**config.mk**
```make
export PLATFORM = ihp-sg13g2
export DESIGN_NAME = writeback_arbiter_20
export DESIGN_NICKNAME = d
export VERILOG_FILES = /design/src/rtl/writeback_arbiter_20.sv
export SDC_FILE = /design/constraint.sdc
export NUM_CORES = 1
export LEC_CHECK = 0
export ABC_AREA = 1
export BUFFER_PORTS_ARGS = -buffer_cell sg13g2_buf_4
export CAP_MARGIN = 5
export CORE_ASPECT_RATIO = 1.75
export CORE_MARGIN = 17
export CORE_UTILIZATION = 30
export CTS_CLUSTER_SIZE = 8
export DETAILED_ROUTE_END_ITERATION = 10
export PLACE_DENSITY = 0.51
export SKIP_CTS_REPAIR_TIMING = 1
export SYNTH_ARGS = -nofsm -noshare
export SYNTH_HDL_FRONTEND = slang
export SYNTH_SLANG_ARGS = --single-unit
```
**constraint.sdc**
```tcl
create_clock -name clk -period 2.1 [get_ports clk]
set_clock_uncertainty 0.15 [all_clocks]
set_input_delay 0.42 -clock clk [delete_from_list [all_inputs] [get_ports clk]]
set_output_delay 0.42 -clock clk [all_outputs]
set_load 0.005 [all_outputs]
```
**src/rtl/writeback_arbiter_20.sv**
```systemverilog
`default_nettype none
// ==========================================================================
// writeback_arbiter_20: ALU/load-return writeback merge, load FIFO, pending-load scoreboard
// Revision: 1.0
// ==========================================================================
module writeback_arbiter_20 #(
    parameter int DATA_W     = 20,
    parameter int ADDR_W     = 3,
    parameter int FIFO_DEPTH = 4
) (
    input  logic                          clk,
    input  logic                          rst,
    input  logic                          alu_valid,
    input  logic [ADDR_W-1:0]             alu_rd,
    input  logic [DATA_W-1:0]             alu_data,
    input  logic                          mem_valid,
    input  logic [ADDR_W-1:0]             mem_rd,
    input  logic [DATA_W-1:0]             mem_data,
    output logic                          mem_ready,
    input  logic                          issue_valid,
    input  logic [ADDR_W-1:0]             issue_rd,
    output logic                          issue_stall,
    output logic [(2**ADDR_W)-1:0]        busy,
    output logic                          WE3,
    output logic [ADDR_W-1:0]             A3,
    output logic [DATA_W-1:0]             WD3,
    output logic [$clog2(FIFO_DEPTH):0]   fifo_count,
    output logic                          ovf_err,
    output logic                          waw_err
);

    localparam int NREG  = 2**ADDR_W;
    localparam int PTR_W = $clog2(FIFO_DEPTH);
    localparam int CNT_W = PTR_W + 1;

    logic [PTR_W-1:0]  wr_ptr;
    logic [PTR_W-1:0]  rd_ptr;
    logic [ADDR_W-1:0] fifo_rd   [FIFO_DEPTH];
    logic [DATA_W-1:0] fifo_data [FIFO_DEPTH];
    logic [1:0]        cnt       [NREG];

    logic              enq;
    logic              deq;
    logic              drop;
    logic [ADDR_W-1:0] head_rd;
    logic [DATA_W-1:0] head_data;
    logic [NREG-1:0]   inc_vec;
    logic [NREG-1:0]   dec_vec;

    // Readiness comes from the registered count only, so a same-cycle dequeue never frees a slot early.
    assign mem_ready = (fifo_count < CNT_W'(FIFO_DEPTH));
    assign enq       = mem_valid & mem_ready;
    assign drop      = mem_valid & ~mem_ready;
    assign deq       = ~alu_valid & (fifo_count != '0);
    assign head_rd   = fifo_rd[rd_ptr];
    assign head_data = fifo_data[rd_ptr];

    assign issue_stall = issue_valid && (cnt[issue_rd] == 2'd3);

    always_ff @(posedge clk) begin
        if (enq) begin
            fifo_rd[wr_ptr]   <= mem_rd;
            fifo_data[wr_ptr] <= mem_data;
        end
    end

    always_ff @(posedge clk or negedge rst) begin
        if (!rst) begin
            wr_ptr     <= '0;
            rd_ptr     <= '0;
            fifo_count <= '0;
        end else begin
            if (enq) wr_ptr <= wr_ptr + 1'b1;
            if (deq) rd_ptr <= rd_ptr + 1'b1;
            unique case ({enq, deq})
                2'b10:   fifo_count <= fifo_count + 1'b1;
                2'b01:   fifo_count <= fifo_count - 1'b1;
                default: fifo_count <= fifo_count;
            endcase
        end
    end

    always_ff @(posedge clk or negedge rst) begin
        if (!rst) begin
            WE3 <= 1'b0;
            A3  <= '0;
            WD3 <= '0;
        end else if (alu_valid) begin
            WE3 <= (alu_rd != '0);
            A3  <= alu_rd;
            WD3 <= alu_data;
        end else if (deq) begin
            WE3 <= (head_rd != '0);
            A3  <= head_rd;
            WD3 <= head_data;
        end else begin
            WE3 <= 1'b0;
        end
    end

    // Register 0 is skipped entirely; its counter stays at its reset value.
    always_comb begin
        inc_vec = '0;
        dec_vec = '0;
        busy    = '0;
        for (int r = 1; r < NREG; r++) begin
            inc_vec[r] = issue_valid && !issue_stall && (issue_rd == ADDR_W'(r));
            dec_vec[r] = deq && (head_rd == ADDR_W'(r)) && (cnt[r] != 2'd0);
            busy[r]    = (cnt[r] != 2'd0);
        end
    end

    always_ff @(posedge clk or negedge rst) begin
        if (!rst) begin
            for (int r = 0; r < NREG; r++) cnt[r] <= 2'd0;
        end else begin
            for (int r = 0; r < NREG; r++) begin
                if (inc_vec[r] && !dec_vec[r])
                    cnt[r] <= cnt[r] + 2'd1;
                else if (dec_vec[r] && !inc_vec[r])
                    cnt[r] <= cnt[r] - 2'd1;
            end
        end
    end

    always_ff @(posedge clk or negedge rst) begin
        if (!rst) begin
            ovf_err <= 1'b0;
            waw_err <= 1'b0;
        end else begin
            if (drop) ovf_err <= 1'b1;
            if (alu_valid && (alu_rd != '0) && busy[alu_rd]) waw_err <= 1'b1;
        end
    end

endmodule
`default_nettype wire
```
==> results by group, run 1 <==
Worst setup path
  – R2r startpoint: rd_ptr[1]
  – Reg2reg setup slack: 0.31 ns
  – Critical path capture point type: primary output
  – Startpoint types: input pin
  – Worst reg2reg path depth: 8
  – Arrival time at the worst endpoint: 1.28 ns
  – Required @ worst endpoint: 1.53 ns
  – Largest fanout on the critical path: 8
  – Critical path class: input pin to primary output
  – FF-to-FF End: cnt[2]

Clock tree
  – Num CTS Buffers: 49
  – Clk slew on worst S/H paths: 0.02 ns
  – Clk buf depth: 3
  – CTS H-Tree Depth: 5
  – Clock Latency Late Sink: 0.37 ns
  – Clock sink count: 139
  – CTS tree: done
  – Root Buffer: buf_8

Global route
  – Antenna violations before repair: 0
  – Vias in the first global route: 6091
  – Largest net degree at the start of global routing: 17
  – First-pass GRT wire length: 41100 µm
  – Total grt overflow: 0
  – Total GRT Usage: 6.36%

Drt
  – Detail Route Metal4 WL: 564 µm
  – Wire length per cell: 24.5 µm
  – Residual DRC count: 0
  – Routed wire length: 26800 µm
  – Via count: 5985
  – Routed Antenna Nets: 0
  – Initial drt markers: 306
  – First-pass DRT Iterations: 4
  – Metal3 Routed Length: 10400 µm
  – Drt via density: 5.47
  – Metal2 Wirelength: 15800 µm

Timing
  – Worst-margin pin slew: 0.381 ns
  – Final period util: 88.0%
  – Max-fanout violation count: 1
  – Setup_tns: 0 ns
  – Max transition margin: 84.8%
  – Max-slew violations: 0
  – Unrepaired setup endpoints after global routing: no
  – Final setup viols: 0
  – Worst Slack Setup Final: 0.251 ns
  – Min Tclk post-route: 1.85 ns
  – Fmax: 0.541 GHz
  – Final hold vios: 0

Cells and area
  – Commonest non-fill, non-tap cell in the layout: nand2_1
  – Share of post-route cells with drive strength above 1: 15.2%
  – Net count, final: 1140
  – # diodes: 0
  – Final Non-Filler Cells: 1095
  – Layout area overhead: 28.8%
  – Commonest cells after routing, fill and taps aside: nand2_1 (193), o21ai_1 (142), dfrbpq_1 (139)

Power and ir drop
  – Internal power: 8720 µW
  – Comb pwr share: 23.9%
  – Leak pwr: 1.66 µW
  – Net Sw Frac: 26.0%
  – Power Density: 725 nW/µm²
  – Peak supply drop: 8560 µV
  – Sequential share of power: 48.4%
  – Clock group share of total power: 27.6%
  – P_sw: 3070 µW

Floorplan
  – Rows: 71
  – Die Y: 305 µm
  – I/O pin count: 93
  – Initial Util: 30.4%
  – Tap cells: 0
  – Core ar.: 41500 µm²
  – Die W: 189 µm
  – DIE AREA: 57700 µm²

Yosys
  – Compound-Gate Fraction of Synth Area: 16.7%
  – Sequential cell area fraction in the yosys report: 54.0%
  – Mean Syn Cell Area: 15.3 µm²
  – Synth Warn #: 1
  – Synthesized instance count: 822
  – Top cells by area, synth: dfrbpq_1 (54%), nand2_1 (11%), o21ai_1 (10%), a21oi_1 (4.6%), inv_1 (3.3%)
  – Xor/xnor share of the synthesized area: 2.42%
  – Multiplexer share of the synthesized area: 0%
  – Largest family of logic cells by synthesized area: simple AND/OR/NAND/NOR gates
  – Distinct cells, synth: 28
  – Post-synthesis register bit count: 139
  – Cell taking the most area after synthesis: dfrbpq_1
  – Post-synth top flop: dfrbpq_1
  – Top cell type's share of synthesized area: 54.0%
  – Synthesized cell area: 12600 µm²
  – Post-synthesis simple-gate area fraction: 19.0%

Placement
  – Place WS: 0.248 ns
  – Post-DP HPWL: 20900 µm
  – Gpl congestion: 0.477
  – Cells after DPL: 1035
  – Port Buf Inserts: 91

Hold path
  – Worst hold path class: input pin to flip-flop
  – Hold Path Depth: 2
  – Hold_sp: mem_valid
  – End of the worst hold path: ovf_err

Run
  – Max cap viols: 0

Run status
  – Failing checks: fanout limit
  – Status: finished with violations
-- worst max-delay path, cell delays in order --
cell	delay, ns
buf_4	0.08
buf_1	0.16
nand2_2	0.12
nor2b_1	0.09
nor2_2	0.04
nand2_1	0.05
nand2_2	0.06
inv_1	0.04
nand2_1	0.05
a21oi_1	0.07
buf_4	0.11
-- sequential cells by signal, indices dropped and copies added (netlist names), 2 cells and up --
signal and cells:
fifo_data 80, WD3 20, cnt 14, fifo_rd 12, A3 3, fifo_count 3, rd_ptr 2, wr_ptr 2
-- final cells by class --
cell class,instances,area [µm²]
timing repair buffer,170,1920
clock buffer,49,1500
sequential,139,6810
multi-input combinational,552,4810
tie,93,675
inverter,81,463
fill,2718,25200
clock inverter,11,59.9
-- stage by stage --
step / util (%) / hold slack, ns / total power, µW / area, µm²
2_1_floorplan: - / 0.118 / 7440 / 13300
6_report: 39.2 / 0.0989 / 11800 / 16200
3_3_place_gp: 35.4 / 0.126 / 8560 / 14700
4_1_cts: 39.2 / 0.0643 / 11900 / 16200
5_1_grt: 39.2 / 0.0633 / 12500 / 16200
3_5_place_dp: 35.4 / 0.131 / 8590 / 14700
-- cell families after synthesis --
kind of cell	Yosys count
flops	139
other cells	2
compound gates	228
xor+xnor	21
buf+inv	129
simple gates	303
-- synthesized netlist by cell type (2+ instances only) --
| cell | instances |
|---|---|
| dfrbpq_1 | 139 |
| a21o_1 | 2 |
| buf_1 | 42 |
| nand2_1 | 193 |
| inv_2 | 2 |
| nand3b_1 | 5 |
| nor2b_2 | 4 |
| o21ai_1 | 142 |
| a22oi_1 | 20 |
| nand4_1 | 5 |
| nor2_2 | 3 |
| xor2_1 | 3 |
| xnor2_1 | 18 |
| nor3_1 | 4 |
| nor2b_1 | 5 |
| inv_1 | 77 |
| nand3_1 | 28 |
| buf_4 | 2 |
| buf_16 | 4 |
| nor2_1 | 38 |
| nand2b_1 | 6 |
| a21oi_1 | 64 |
| nand2_2 | 11 |
-- power groups by stage --
stage	sequential, µW	combinational, µW	clock, µW
after floorplan	5580	1860	0
after global placement	5740	2820	0
after detailed placement	5740	2850	0
after CTS	5720	2870	3300
after global routing	5810	3230	3440
final	5710	2820	3260
-- worst max path at each step --
stage,startpoint,endpoint,depth (start not counted)
after global placement,issue_rd[1],issue_stall,11
after global routing,rd_ptr[1],cnt[3],11
after detailed placement,issue_rd[1],cnt[2],12
after CTS,rd_ptr[1],cnt[2],8
after floorplan,issue_rd[0],cnt[0],11
final,issue_rd[1],issue_stall,11
-- metal layers --
metal   track usage [%]  up-vias  share of wire [%]
Metal1                -     3248                  -
Metal2             17.5     2667                 59
Metal3             8.91       70                 39
Metal4           0.0230        0                2.1
Metal5                0        -                  0
Note: power is estimated with default switching activity, not from simulation.
==> run 2: changes to the inputs <==
Settings changed: CORE_UTILIZATION 30 to 55, CTS_BUF_LIST set to sg13g2_buf_16, PLACE_DENSITY 0.51 to 0.82.
Clock period 2.1 ns to 2.3 ns, I/O delays scaled along.
==> results by group, run 2 (synthesis results as in run 1) <==
Run status
  – Status: finished with violations (unchanged)
  – Failing checks: fanout limit (unchanged)

Floorplan
  – I/O pin count: 93 (unchanged)
  – Core ar.: 22400 µm² (was 41500 µm²)
  – Rows: 52 (was 71)
  – Tap cells: 0 (unchanged)
  – Die W: 148 µm (was 189 µm)
  – DIE AREA: 34800 µm² (was 57700 µm²)
  – Initial Util: 56.4% (was 30.4%)
  – Die Y: 234 µm (was 305 µm)

Clock tree
  – Root Buffer: buf_16 (was buf_8)
  – CTS tree: done (unchanged)
  – Clk buf depth: 3 (unchanged)
  – Num CTS Buffers: 49 (unchanged)
  – CTS H-Tree Depth: 5 (unchanged)
  – Clock sink count: 139 (unchanged)
  – Clk slew on worst S/H paths: 0.02 ns (about the same)
  – Clock Latency Late Sink: 0.29 ns (was 0.37 ns)

Drt
  – First-pass DRT Iterations: 4 (unchanged)
  – Residual DRC count: 0 (unchanged)
  – Initial drt markers: 441 (was 306)
  – Routed Antenna Nets: 0 (unchanged)
  – Routed wire length: 27500 µm (was 26800 µm)
  – Via count: 6512 (was 5985)
  – Drt via density: 5.97 (was 5.47)
  – Wire length per cell: 25.2 µm (was 24.5 µm)

Global route
  – Largest net degree at the start of global routing: 17 (unchanged)
  – Vias in the first global route: 6345 (was 6091)
  – Total GRT Usage: 10.9% (was 6.36%)
  – Total grt overflow: 0 (unchanged)
  – Antenna violations before repair: 0 (unchanged)
  – First-pass GRT wire length: 42900 µm (was 41100 µm)

Power and ir drop
  – Comb pwr share: 22.1% (was 23.9%)
  – Sequential share of power: 43.6% (was 48.4%)
  – Leak pwr: 0.488 µW (was 1.66 µW)
  – Power Density: 712 nW/µm² (was 725 nW/µm²)
  – Overall power: 12100 µW (was 11800 µW)
  – Peak supply drop: 10900 µV (was 8560 µV)
  – Internal power: 8980 µW (was 8720 µW)
  – P_sw: 3090 µW (was 3070 µW)
  – Net Sw Frac: 25.6% (was 26.0%)
  – Clock group share of total power: 34.3% (was 27.6%)

Worst setup path
  – Startpoint types: flip-flop (was input pin)
  – Arrival time at the worst endpoint: 1.87 ns (was 1.28 ns)
  – Critical path class: flip-flop to flip-flop (was input pin to primary output)
  – R2r startpoint: rd_ptr[1] (unchanged)
  – Largest fanout on the critical path: 8 (unchanged)
  – Worst setup path startpoint: rd_ptr[1] (was issue_rd[1])
  – Required @ worst endpoint: 2.31 ns (was 1.53 ns)
  – Critical path capture point type: flip-flop (was primary output)

Placement
  – Cells after DPL: 1031 (was 1035)
  – Post-DP HPWL: 19500 µm (was 20900 µm)
  – Port Buf Inserts: 91 (unchanged)
  – Gpl congestion: 0.492 (was 0.477)

Cells and area
  – Registers with the most flip-flops: fifo_data: 80 flops, WD3: 20 flops, cnt: 14 flops (unchanged)
  – Final Non-Filler Cells: 1091 (was 1095)
  – Max reg flops: 80 (unchanged)
  – # diodes: 0 (unchanged)
  – Fillcell total: 921 (was 2718)
  – Commonest non-fill, non-tap cell in the layout: nand2_1 (unchanged)
  – Layout area overhead: 34.3% (was 28.8%)
  – Share of post-route cells with drive strength above 1: 15.5% (was 15.2%)
  – Top reg by flops: fifo_data (unchanged)
  – Net count, final: 1136 (was 1140)
  – Commonest cells after routing, fill and taps aside: nand2_1 (193), o21ai_1 (142), dfrbpq_1 (139) (unchanged)

Timing
  – Fmax: 0.536 GHz
  – Worst-margin pin slew: 0.379 ns (was 0.381 ns)
  – Final hold vios: 0 (unchanged)
  – WHS: 0.133 ns (was 0.0989 ns)
  – Final period util: 81.1%
  – Final setup viols: 0 (unchanged)
  – Setup_tns: 0 ns (unchanged)
  – Min Tclk post-route: 1.86 ns
  – Max-slew violations: 0 (unchanged)
  – Unrepaired setup endpoints after global routing: no (unchanged)
  – Max transition margin: 84.9% (was 84.8%)
  – Max-fanout violation count: 1 (unchanged)

Run
  – Max cap viols: 0 (unchanged)

Hold path
  – Hold_sp: ovf_err (was mem_valid)
  – Worst hold path class: flip-flop to flip-flop (was input pin to flip-flop)
## run 2: cell types whose count changed in the layout (fill, tap and decap cells not counted), sizes merged
cell | previous run | this run
buf | 219 | 215
## run 2: final timing paths
kind	end	slack (ns)	cells past startpoint
max in group asynchronous	WD3[9]	1.21	3
max	cnt[1]	0.44	11
min in group asynchronous	WD3[7]	0.25	1
max reg2reg	cnt[1]	0.44	11
min reg2reg	ovf_err	0.13	1
min	ovf_err	0.13	1
## run 2: power by group through the flow
stage	registers, µW	logic [µW]	clock network (µW)
2_1_floorplan	5100	1700	0
3_3_place_gp	5230	2470	0
3_5_place_dp	5260	2550	0
4_1_cts	5260	2660	4150
5_1_grt	5340	2990	4260
6_report	5260	2670	4140
## run 2: layout make-up
cell class | instances | area [µm²] | area share, %
Inverter | 81 | 463 | 2.73
Clock buffer | 49 | 2220 | 13.1
Clock inverter | 11 | 59.9 | 0.353
Multi-Input combinational cell | 552 | 4810 | 28.4
Timing Repair Buffer | 166 | 1900 | 11.2
Sequential cell | 139 | 6810 | 40.2
Tie cell | 93 | 675 | 3.98
## run 2: worst max-delay path, cell delays in order (launching register included)
cell	delay, ns
dfrbpq_1	0.33
buf_1	0.19
a21oi_1	0.06
o21ai_1	0.07
nand2_2	0.11
nor2_2	0.15
nand4_1	0.29
nand2_1	0.14
nand2_1	0.10
nand2_1	0.05
nand2_1	0.06
nand2_2	0.03
## run 2: through the flow
step | setup WS, ns | utilization [%] | instance area [µm²]
final | 0.436 | 75.8 | 16900
after global routing | 0.269 | 75.8 | 16900
after CTS | 0.421 | 75.8 | 16900
after detailed placement | 0.415 | 65.6 | 14700
after global placement | 0.444 | 65.6 | 14700
after floorplan | 0.663 | - | 13300
## run 2: layer usage
| metal | vias up | routed length (µm) | GRT usage (%) |
|---|---|---|---|
| Metal5 | - | 24 | 0 |
| Metal4 | 2 | 1880 | 0.841 |
| Metal3 | 281 | 10300 | 14.5 |
| Metal2 | 2990 | 15300 | 29.8 |
| Metal1 | 3239 | - | - |
